[src/rtl/alu_operand_stage_pkg.sv]
// Shared constants for the ALU operand stage: operand-source codes, ALU op codes
// and the skid-buffer occupancy encoding.
package alu_operand_stage_pkg;

    localparam logic OPD1_SRC_RS1 = 1'b0;
    localparam logic OPD1_SRC_PC  = 1'b1;
    localparam logic OPD2_SRC_RS2 = 1'b0;
    localparam logic OPD2_SRC_IMM = 1'b1;

    localparam logic [3:0] ALU_OP_ADD = 4'b0000;
    localparam logic [3:0] ALU_OP_SUB = 4'b1000;

    typedef enum logic [1:0] {
        OCC_EMPTY = 2'd0,
        OCC_ONE   = 2'd1,
        OCC_FULL  = 2'd2
    } occ_state_t;

endpackage

[src/rtl/alu_operand_stage_operand_forward_mux.sv]
// Per-source operand forwarding: EX/MEM beats MEM/WB beats register file, index 0 never forwarded.
// Priority logic exists only when ALU_OPERAND_FWD_EN is defined; otherwise register data passes through.
module operand_forward_mux #(
    parameter int OPERAND_LENGTH = 32,
    parameter int REG_ADDR_WIDTH = 5
) (
    input  logic [REG_ADDR_WIDTH-1:0] src_addr,
    input  logic [OPERAND_LENGTH-1:0] reg_data,
    input  logic                      exmem_valid,
    input  logic [REG_ADDR_WIDTH-1:0] exmem_rd,
    input  logic [OPERAND_LENGTH-1:0] exmem_data,
    input  logic                      memwb_valid,
    input  logic [REG_ADDR_WIDTH-1:0] memwb_rd,
    input  logic [OPERAND_LENGTH-1:0] memwb_data,
    output logic [OPERAND_LENGTH-1:0] fwd_data
);

`ifdef ALU_OPERAND_FWD_EN
    logic src_nonzero;

    assign src_nonzero = (src_addr != '0);

    always_comb begin
        fwd_data = reg_data;
        if (src_nonzero && exmem_valid && (exmem_rd == src_addr)) begin
            fwd_data = exmem_data;
        end else if (src_nonzero && memwb_valid && (memwb_rd == src_addr)) begin
            fwd_data = memwb_data;
        end
    end
`else
    logic unused_fwd;

    assign unused_fwd = ^{src_addr, exmem_valid, exmem_rd, exmem_data,
                          memwb_valid, memwb_rd, memwb_data};
    assign fwd_data   = reg_data;
`endif

endmodule

[src/rtl/alu_operand_stage.sv]
// Operand stage feeding the ALU adder: forwarding, operand select and a 2-entry skid buffer.
// Forwarding is compiled in only when ALU_OPERAND_FWD_EN is defined.
module alu_operand_stage
    import alu_operand_stage_pkg::*;
#(
    parameter int OPERAND_LENGTH = 32,
    parameter int REG_ADDR_WIDTH = 5
) (
    input  logic                      clk,
    input  logic                      rst,
    input  logic                      flush,
    input  logic                      in_valid,
    output logic                      in_ready,
    input  logic [OPERAND_LENGTH-1:0] rs1_data,
    input  logic [OPERAND_LENGTH-1:0] rs2_data,
    input  logic [OPERAND_LENGTH-1:0] pc,
    input  logic [OPERAND_LENGTH-1:0] imm,
    input  logic [REG_ADDR_WIDTH-1:0] rs1_addr,
    input  logic [REG_ADDR_WIDTH-1:0] rs2_addr,
    input  logic [REG_ADDR_WIDTH-1:0] rd_addr_in,
    input  logic                      opd1_src,
    input  logic                      opd2_src,
    input  logic [3:0]                alu_op_select_in,
    input  logic                      fwd_exmem_valid,
    input  logic [REG_ADDR_WIDTH-1:0] fwd_exmem_rd,
    input  logic [OPERAND_LENGTH-1:0] fwd_exmem_data,
    input  logic                      fwd_memwb_valid,
    input  logic [REG_ADDR_WIDTH-1:0] fwd_memwb_rd,
    input  logic [OPERAND_LENGTH-1:0] fwd_memwb_data,
    output logic                      out_valid,
    input  logic                      out_ready,
    output logic [OPERAND_LENGTH-1:0] opd1,
    output logic [OPERAND_LENGTH-1:0] opd2,
    output logic [3:0]                alu_op_select,
    output logic [REG_ADDR_WIDTH-1:0] rd_addr
);

    logic [OPERAND_LENGTH-1:0] rs1_fwd;
    logic [OPERAND_LENGTH-1:0] rs2_fwd;
    logic [OPERAND_LENGTH-1:0] new_opd1;
    logic [OPERAND_LENGTH-1:0] new_opd2;

    logic [OPERAND_LENGTH-1:0] skid_opd1;
    logic [OPERAND_LENGTH-1:0] skid_opd2;
    logic [3:0]                skid_op;
    logic [REG_ADDR_WIDTH-1:0] skid_rd;

    occ_state_t state;
    occ_state_t state_next;
    logic       accept;
    logic       consume;

    operand_forward_mux #(
        .OPERAND_LENGTH(OPERAND_LENGTH),
        .REG_ADDR_WIDTH(REG_ADDR_WIDTH)
    ) u_rs1_fwd (
        .src_addr   (rs1_addr),
        .reg_data   (rs1_data),
        .exmem_valid(fwd_exmem_valid),
        .exmem_rd   (fwd_exmem_rd),
        .exmem_data (fwd_exmem_data),
        .memwb_valid(fwd_memwb_valid),
        .memwb_rd   (fwd_memwb_rd),
        .memwb_data (fwd_memwb_data),
        .fwd_data   (rs1_fwd)
    );

    operand_forward_mux #(
        .OPERAND_LENGTH(OPERAND_LENGTH),
        .REG_ADDR_WIDTH(REG_ADDR_WIDTH)
    ) u_rs2_fwd (
        .src_addr   (rs2_addr),
        .reg_data   (rs2_data),
        .exmem_valid(fwd_exmem_valid),
        .exmem_rd   (fwd_exmem_rd),
        .exmem_data (fwd_exmem_data),
        .memwb_valid(fwd_memwb_valid),
        .memwb_rd   (fwd_memwb_rd),
        .memwb_data (fwd_memwb_data),
        .fwd_data   (rs2_fwd)
    );

    assign new_opd1 = (opd1_src == OPD1_SRC_PC)  ? pc  : rs1_fwd;
    assign new_opd2 = (opd2_src == OPD2_SRC_IMM) ? imm : rs2_fwd;

    assign accept  = in_valid & in_ready;
    assign consume = out_valid & out_ready;

    always_comb begin
        state_next = state;
        case (state)
            OCC_EMPTY: if (accept) state_next = OCC_ONE;
            OCC_ONE: begin
                if (accept && !consume)      state_next = OCC_FULL;
                else if (consume && !accept) state_next = OCC_EMPTY;
            end
            OCC_FULL:  if (consume) state_next = OCC_ONE;
            default:   state_next = OCC_EMPTY;
        endcase
    end

    // Output entry always holds the oldest instruction; the skid entry only fills
    // when a new one arrives while the output entry is stalled.
    always_ff @(posedge clk or posedge rst) begin
        if (rst) begin
            state         <= OCC_EMPTY;
            in_ready      <= 1'b1;
            out_valid     <= 1'b0;
            opd1          <= '0;
            opd2          <= '0;
            alu_op_select <= '0;
            rd_addr       <= '0;
            skid_opd1     <= '0;
            skid_opd2     <= '0;
            skid_op       <= '0;
            skid_rd       <= '0;
        end else if (flush) begin
            state         <= OCC_EMPTY;
            in_ready      <= 1'b1;
            out_valid     <= 1'b0;
            opd1          <= '0;
            opd2          <= '0;
            alu_op_select <= '0;
            rd_addr       <= '0;
            skid_opd1     <= '0;
            skid_opd2     <= '0;
            skid_op       <= '0;
            skid_rd       <= '0;
        end else begin
            state     <= state_next;
            in_ready  <= (state_next != OCC_FULL);
            out_valid <= (state_next != OCC_EMPTY);
            case (state)
                OCC_EMPTY: begin
                    if (accept) begin
                        opd1          <= new_opd1;
                        opd2          <= new_opd2;
                        alu_op_select <= alu_op_select_in;
                        rd_addr       <= rd_addr_in;
                    end
                end
                OCC_ONE: begin
                    if (accept && consume) begin
                        opd1          <= new_opd1;
                        opd2          <= new_opd2;
                        alu_op_select <= alu_op_select_in;
                        rd_addr       <= rd_addr_in;
                    end else if (accept) begin
                        skid_opd1 <= new_opd1;
                        skid_opd2 <= new_opd2;
                        skid_op   <= alu_op_select_in;
                        skid_rd   <= rd_addr_in;
                    end
                end
                OCC_FULL: begin
                    if (consume) begin
                        opd1          <= skid_opd1;
                        opd2          <= skid_opd2;
                        alu_op_select <= skid_op;
                        rd_addr       <= skid_rd;
                    end
                end
                default: ;
            endcase
        end
    end

endmodule

[config.mk]
export PLATFORM = ihp-sg13g2
export DESIGN_NAME = alu_operand_stage
export DESIGN_NICKNAME = d
export VERILOG_FILES = /design/src/rtl/alu_operand_stage_pkg.sv /design/src/rtl/alu_operand_stage_operand_forward_mux.sv /design/src/rtl/alu_operand_stage.sv
export SDC_FILE = /design/constraint.sdc
export NUM_CORES = 1
export LEC_CHECK = 0
export BUFFER_PORTS_ARGS = -buffer_cell sg13g2_buf_2
export CORE_UTILIZATION = 45
export CTS_CLUSTER_SIZE = 7
export DETAILED_ROUTE_END_ITERATION = 8
export GPL_TIMING_DRIVEN = 0
export PLACE_DENSITY_LB_ADDON = 0.25
export SYNTH_ARGS = -nofsm -noshare
export SYNTH_HDL_FRONTEND = slang
export SYNTH_SLANG_ARGS = --single-unit
[constraint.sdc]
create_clock -name clk -period 5.7 [get_ports clk]
set_input_delay 1.71 -clock clk [delete_from_list [all_inputs] [get_ports clk]]
set_output_delay 1.71 -clock clk [all_outputs]
set_load 0.05 [all_outputs]
==> results.txt, run 1 <==
Dividing the synthesized area by the synthesized cell count gives 17.0 um2. The portion of the clock cycle consumed by the worst path in the final layout came out at 56.8%. The number of top-level design ports was 305; the highest cell delay on the worst timing path was 0.54 ns. Logic depth of the worst register-to-register path: 11. The source of the worst register-to-register timing path was state[1]$_DFF_PP0_.

The worst setup path is captured at a register. Counting every net in the synthesized netlist gives 1,127. For the post-CTS resize count, the log shows 0.

In this run the cell area of the synthesized design comes to 15,300 um2. Compared with the post-synthesis result, the final layout area differs by 27.7%. The worst-skew pair later-pin latency was 0.37 ns; the shortest clock period the worst path allows after layout was 3.24 ns.

The final layout contains 1,491 nets. The proportion of total power due to net switching is 21.2%. Sequential elements use 48.2% of the synthesized area.

The worst-case IR drop observed on VDD is 0.00248 V. Between clock sinks in the finished design, the worst skew comes to 0.00576 ns. The max-fanout violation count is 1, and the clock sink total is 150. For the worst setup path, the data arrival time is 3.48 ns. Entering global routing, the biggest net connects 17 pins.

Count of distinct cell types in the synthesized netlist: 23. The total grt overflow is 0, and the number of synthesis warnings is 1. Among all stages on the critical path, the largest delay is contributed by sg13g2_buf_1. The setup fix buffers added after clock tree synthesis is 0. The part of the total power dissipated in the clock network was 36.4%; the number of maximum-capacitance constraint violations was 0. Detailed routing inserted a total of 7,370 vias. In the routed layout, each cell is associated on average with a via count of 5.81. The count of endpoints failing hold in the final timing report came out at 0.

At the pin with the least slew margin, the transition time is 0.715 ns. Setup repair after global routing left no endpoint under its margin. Summed over all cells, the static leakage comes to 1010 nW.

Cell internal power was estimated by the tool at 0.00264 W. For the Metal4 track demand over resource in global routing, the log shows 0.165%. Derived from the worst setup path, the maximum achievable clock frequency is 309 MHz.

The floorplan step set the die height to 219 um. The flow ran to the end, but the final reports show violations. The via count of the first global-routing pass is 7,911.

For hold timing, the worst endpoint is skid_rd[4]$_DFFE_PP0P_. The class of the tightest hold or removal check is reg2reg. The type of element launching the critical path is an input pin. The number of synthesized register bits is 150. The die covers 48,000 um2.

The first detailed-routing pass took 4 iterations. The signal on the critical path passes through buf_2 > nand2b_2 > o21ai_1 > a21o_2 > buf_16 > buf_1 > buf_16 > buf_1 > mux2_1. The logs give 26.3% for the Metal2 track demand over resource in global routing and 0 for the count of pins over their slew limit. Headroom to the max-slew limit came out at 71.5%. The share of total power dissipated in combinational logic is 16.4%. Total number of tap cells: 0.

The root buffer selected by CTS is sg13g2_buf_8. Dividing the detail-routed wire length by the instance count gives 30.5 um. In the global route stage, Metal3 resource usage came out at 17.2%. The total global routing track utilization came out at 10.7%. The clock passes through at most 3 buffers.

In this run the critical register-to-register path is captured at opd1[30]$_DFFE_PP0P_. Buffers placed on the I/O ports in this run total 215. For the detailed placement HPWL, the log shows 30.6 mm. The synthesized design spends more area on one cell type than any other, namely sg13g2_dfrbpq_1. Clock tree synthesis inserted a total of 49 buffers. By area the synthesized netlist is led by sg13g2_dfrbpq_1 (48%), sg13g2_mux2_1 (16%), sg13g2_nor2_1 (6.1%). The detail route stage leaves a number of antenna-violating nets equal to 0. In the final layout, the share of cells above drive strength 1 is 25.1%. The floorplan step set the die width to 219 um. Overall power consumption after layout is estimated at 0.00336 W. The checks that failed: fanout limit. At the end of routability-driven placement, the weighted congestion stood at 0.547. For the gate count of the mapped netlist, the log shows 897.

The worst setup path is of the in2reg kind. Of the post-synthesis cell area, the dominant cell type holds 48.2%. The cell count of the worst hold path was 2; the total inserted antenna cells was 0. The aggregate routed wire length is 38.7 mm. The number of antenna violations at the first check in global routing is 0, and the critical path data required time is 5.95 ns.

Total of hold buffers inserted after clock tree synthesis: 0. Dividing total power by cell area gives a power density of 172 nW/um2. The tools report the switching power of the nets as 0.000713 W. TritonCTS built the clock tree. After clock tree synthesis, the clock-pin slew on the worst setup and hold paths is 0.03 ns. The first global-routing pass estimated 57.9 mm of wire.

Adding up every negative setup slack in the final design gives 0 ns. The logs give 33,400 um2 for the core footprint and 343 for the violation count after the first detailed-route iteration. The layout has 1,796 filler cells. The busiest metal layer after global routing was Metal2. The source of the worst hold timing path is skid_rd[4]$_DFFE_PP0P_. In this run the worst path has a maximum fanout of 8. The reg-to-reg setup timing slack was 3.45 ns; the effective utilization at floorplan was 45.7%. After detailed routing, the number of remaining DRC violations is 0. The tools report the deepest level of the CTS H-tree as 5.

Row generation in the floorplan step produced 48 rows. Setup violations remaining at the end of the flow were counted as 0. The sequential group share of total power is 47.2%.
[layout by cell type (no fill, tap or decap)]
cell type | synthesis | routed
sg13g2_buf_16 | 8 | 24
sg13g2_nor3_1 | 66 | 66
sg13g2_nand2b_1 | 1 | 1
sg13g2_nor2_1 | 129 | 129
sg13g2_inv_2 | 1 | 1
sg13g2_inv_1 | 67 | 77
sg13g2_buf_2 | 17 | 232
sg13g2_buf_8 | 5 | 38
sg13g2_dfrbpq_1 | 150 | 150
sg13g2_o21ai_1 | 66 | 66
sg13g2_nor2b_1 | 75 | 75
sg13g2_nand2_1 | 37 | 37
sg13g2_mux2_2 | 3 | 3
sg13g2_a21o_2 | 1 | 1
sg13g2_and2_1 | 1 | 1
sg13g2_buf_4 | 15 | 15
sg13g2_nor4_1 | 1 | 1
sg13g2_nand2b_2 | 2 | 2
sg13g2_or4_2 | 1 | 1
sg13g2_nor4_2 | 1 | 1
sg13g2_buf_1 | 30 | 128
sg13g2_a21oi_1 | 86 | 86
sg13g2_mux2_1 | 134 | 134
[worst max path at each step]
stage	startpoint	slack, ns	endpoint
floorplan	rst	1.23	alu_op_select[0]$_DFFE_PP0P_
global placement	rst	0.03	opd2[16]$_DFFE_PP0P_
detailed placement	in_valid	2.09	alu_op_select[1]$_DFFE_PP0P_
CTS	in_valid	2.46	alu_op_select[1]$_DFFE_PP0P_
global route	in_valid	2.40	opd2[5]$_DFFE_PP0P_
finish	in_valid	2.46	opd1[30]$_DFFE_PP0P_
[power by group through the flow]
stage / combinational [W] / sequential, W / clock, W
6_report: 0.000551 / 0.00158 / 0.00122
5_1_grt: 0.000592 / 0.00159 / 0.00129
4_1_cts: 0.000556 / 0.00158 / 0.00123
3_5_place_dp: 0.000553 / 0.00159 / 0
3_3_place_gp: 0.000519 / 0.00161 / 0
2_1_floorplan: 0.000280 / 0.00170 / 0
[through the flow]
stage	area (um2)	worst slack (ns)	hold WS, ns	std cells	utilization, %
after floorplan	15300	1.23	0.278	897	-
after global placement	17200	0.0252	0.286	1112	51.6
after detailed placement	17900	2.09	0.290	1210	53.7
after CTS	19500	2.46	0.298	1269	58.4
after global routing	19500	2.40	0.310	1269	58.4
final	19500	2.46	0.297	1269	58.4
[synth_stat cells]
cell	count
sg13g2_a21o_2	1
sg13g2_a21oi_1	86
sg13g2_and2_1	1
sg13g2_buf_1	30
sg13g2_buf_16	8
sg13g2_buf_2	17
sg13g2_buf_4	15
sg13g2_buf_8	5
sg13g2_dfrbpq_1	150
sg13g2_inv_1	67
sg13g2_inv_2	1
sg13g2_mux2_1	134
sg13g2_mux2_2	3
sg13g2_nand2_1	37
sg13g2_nand2b_1	1
sg13g2_nand2b_2	2
sg13g2_nor2_1	129
sg13g2_nor2b_1	75
sg13g2_nor3_1	66
sg13g2_nor4_1	1
sg13g2_nor4_2	1
sg13g2_o21ai_1	66
sg13g2_or4_2	1
[cell type report]
| cell class | count | area (um2) | area share, % |
|---|---|---|---|
| sequential | 150 | 7350 | 37.7 |
| multi-input combinational | 604 | 6460 | 33.2 |
| timing repair buffer | 313 | 2660 | 13.7 |
| clock buffer | 49 | 1500 | 7.72 |
| buffer | 75 | 1070 | 5.50 |
| inverter | 68 | 372 | 1.91 |
| clock inverter | 10 | 54.4 | 0.279 |
[worst max-delay path: cells and delay by family]
kind            cells  cell delay [ns]
compound gates      2             0.30
simple gates        1             0.09
buf+inv             5             1.17
mux                 1             0.22
[kinds of logic (layout without fill, tap and decap cells)]
family	Yosys count	after routing	synth area share, %
compound gates	153	153	9.13
buf+inv	143	515	9.46
flops	150	150	48.2
mux	137	137	16.3
simple gates	314	314	16.9
[flip-flops by register name (all words and copies together) (netlist names)]
| name | cells |
|---|---|
| opd2 | 32 |
| alu_op_select | 4 |
| in_ready | 1 |
| opd1 | 32 |
| skid_op | 4 |
| skid_opd1 | 32 |
| out_valid | 1 |
| skid_rd | 5 |
| skid_opd2 | 32 |
| rd_addr | 5 |
| state | 2 |
[per-layer routing]
layer   routed length [um]  up-vias
Metal5                   0        -
Metal4                 773        0
Metal3               17300      114
Metal2               20600     3424
Metal1                   -     3832
Note: power is estimated with default switching activity, not from simulation.
==> run 2, diff against run 1 <==
==> constraint.sdc (replaced) <==
create_clock -name clk -period 3.35 [get_ports clk]
set_input_delay 1.005 -clock clk [delete_from_list [all_inputs] [get_ports clk]]
set_output_delay 1.005 -clock clk [all_outputs]
set_load 0.05 [all_outputs]
==> results.txt, run 2 (synthesized netlist as in run 1, its figures left out) <==
The fraction of final layout cells sized beyond drive strength 1 is 25.1%. The core footprint is 33,400 um2. Relative area change from synthesis to final layout: 27.7%. The tree is rooted in a sg13g2_buf_8.

The deepest clock path buffer count was 3; the data arrival at the endpoint of the critical path was 2.83 ns. The run gives 70.4% as the worst slew margin relative to its limit. For the leakage component of the power, the log shows 997 nW. Buffers placed on the I/O ports in this run total 215. Buffers added to address setup during post-CTS repair amount to 0. The most critical setup path has its startpoint at in_valid. The flow ran to the end, but the final reports show violations. The die is 219 um wide. After detailed routing, the number of remaining DRC violations is 0.

Counting every sink on the clock net gives 150. The portion of the clock cycle consumed by the worst path in the final layout is 77.0%. Setup violations remaining at the end of the flow were counted as 0. The max-fanout violation count is 1. The power per unit of standard cell area is 293 nW/um2, and the total via count in the routed design is 7,385. Of all nets on the critical path, the largest fanout is 8. Dividing the detail-routed via count by the number of cells gives 5.82.

VDD sags by at most 0.00330 V. The first detailed-routing pass ran for 5 iterations. The wire length of the first global-routing pass is 57.8 mm. The tools report the worst-skew pair later-pin latency as 0.37 ns. After clock tree synthesis, the clock-pin slew on the worst setup and hold paths is 0.03 ns. Entering global routing, the biggest net connects 17 pins. The logs give 0 for the count of pins over their slew limit and 45.7% for the effective utilization at floorplan. After routing, the total negative slack on setup checks comes to 0 ns.

In this run, post-CTS hold repair placed 0 buffers. Pin placement for this block handled 305 I/O pins. The run gives 1,838 as the filler cell count. The tools report the type of element launching the critical path as an input pin. The floorplan die height works out to 219 um. The number of buffers created by CTS is 49, and the count of endpoints failing hold in the final timing report is 0. The clock period could shrink to 2.58 ns. The most common cell after layout, fill and taps aside was sg13g2_buf_2. The source of the worst register-to-register timing path was state[1]$_DFF_PP0_.

Once detailed placement completed, the half-perimeter wirelength came to 30.5 mm. The deepest level of the CTS H-tree was 5. The number of placed instances, taps included came out at 1,210.

The mean routed wirelength per cell is 30.5 um, and the antenna violation net count after detailed routing is 0. Clock skew on the completed layout was measured at 0.00555 ns. Routability-driven placement finished with a final weighted congestion of 0.549. In this run, the number of DRC markers left after iteration 0 of detailed routing was 365. For the total global routing track utilization, the log shows 10.7%. The checks that failed: fanout limit. At the pin with the least slew margin, the transition time is 0.743 ns.

Derived from the worst setup path, the maximum achievable clock frequency is 388 MHz. In the layout the commonest cells are sg13g2_buf_2 (232), sg13g2_dfrbpq_1 (150), sg13g2_mux2_1 (134). The die covers 48,000 um2.

The logs give 0 for the total grt overflow and 48 for the cell row count. The finished layout holds 1,269 standard cells, fillers aside. Setup repair after global routing left no endpoint under its margin. TritonCTS built the clock tree. The number of maximum-capacitance constraint violations is 0. Source of the worst hold timing path: skid_rd[2]$_DFFE_PP0P_. The logs give 0 for the post-CTS resize count and 0 for the number of antenna violations at the first check in global routing. During tapcell insertion the tool placed 0 well taps. The tools report the critical path data required time as 3.60 ns. The setup path with the least slack is of type in2reg.

The worst hold path belongs to the class reg2reg. The repair_antennas step left the layout with diodes totalling 0. The aggregate routed wire length came out at 38.8 mm.

The worst setup path is captured at a register. After the last flow step, the layout net total stands at 1,491. The via count of the first global-routing pass is 7,947.
==> run 2: where the power goes <==
| group | total [W] | internal, W | switching [W] |
|---|---|---|---|
| combinational | 0.000940 | 0.000429 | 0.000511 |
| sequential | 0.00270 | 0.00264 | 0.0000509 |
| clock | 0.00208 | 0.00142 | 0.000655 |
| total | 0.00572 | 0.00450 | 0.00122 |
==> run 2: cell type report <==
type,instances,area (um2),share of cell area (%)
Buffer,75,1070,5.50
Inverter,68,374,1.92
Clock inverter,10,54.4,0.279
Timing Repair Buffer,313,2660,13.7
Clock buffer,49,1500,7.72
Sequential cell,150,7350,37.7
Multi-Input combinational cell,604,6460,33.2
==> run 2: worst paths after layout <==
kind / endpoint / slack, ns / cells after the start
worst min register to register: skid_rd[2]$_DFFE_PP0P_ / 0.30 / 2
min in group asynchronous: skid_opd1[0]$_DFFE_PP0P_ / 1.20 / 4
worst max-delay path: alu_op_select[2]$_DFFE_PP0P_ / 0.77 / 9
max in group asynchronous: skid_rd[2]$_DFFE_PP0P_ / 1.29 / 7
worst max register to register: alu_op_select[2]$_DFFE_PP0P_ / 1.05 / 11
worst min-delay path: skid_rd[2]$_DFFE_PP0P_ / 0.30 / 2
==> run 2: per-layer routing <==
layer	vias to the layer above	track usage, %	routed length [um]
Metal1	3828	-	-
Metal2	3424	26.5	20500
Metal3	133	17.2	17400
Metal4	0	0.0915	874
Metal5	-	0	0
==> run 2: critical path, stage by stage <==
cell	delay [ns]
sg13g2_buf_2	0.06
sg13g2_nand2b_2	0.09
sg13g2_o21ai_1	0.14
sg13g2_a21o_2	0.16
sg13g2_buf_16	0.08
sg13g2_buf_1	0.56
sg13g2_buf_16	0.22
sg13g2_buf_1	0.27
sg13g2_mux2_1	0.23
==> run 2: stage by stage <==
stage	setup slack [ns]	power (W)	utilization [%]	hold WS, ns	cell area (um2)
6_report	0.770	0.00572	58.4	0.295	19500
5_1_grt	0.715	0.00590	58.4	0.323	19500
2_1_floorplan	0.833	0.00335	-	0.278	15300
3_5_place_dp	0.433	0.00365	53.7	0.291	17900
3_3_place_gp	0.165	0.00361	51.6	0.287	17200
4_1_cts	0.795	0.00573	58.4	0.297	19500
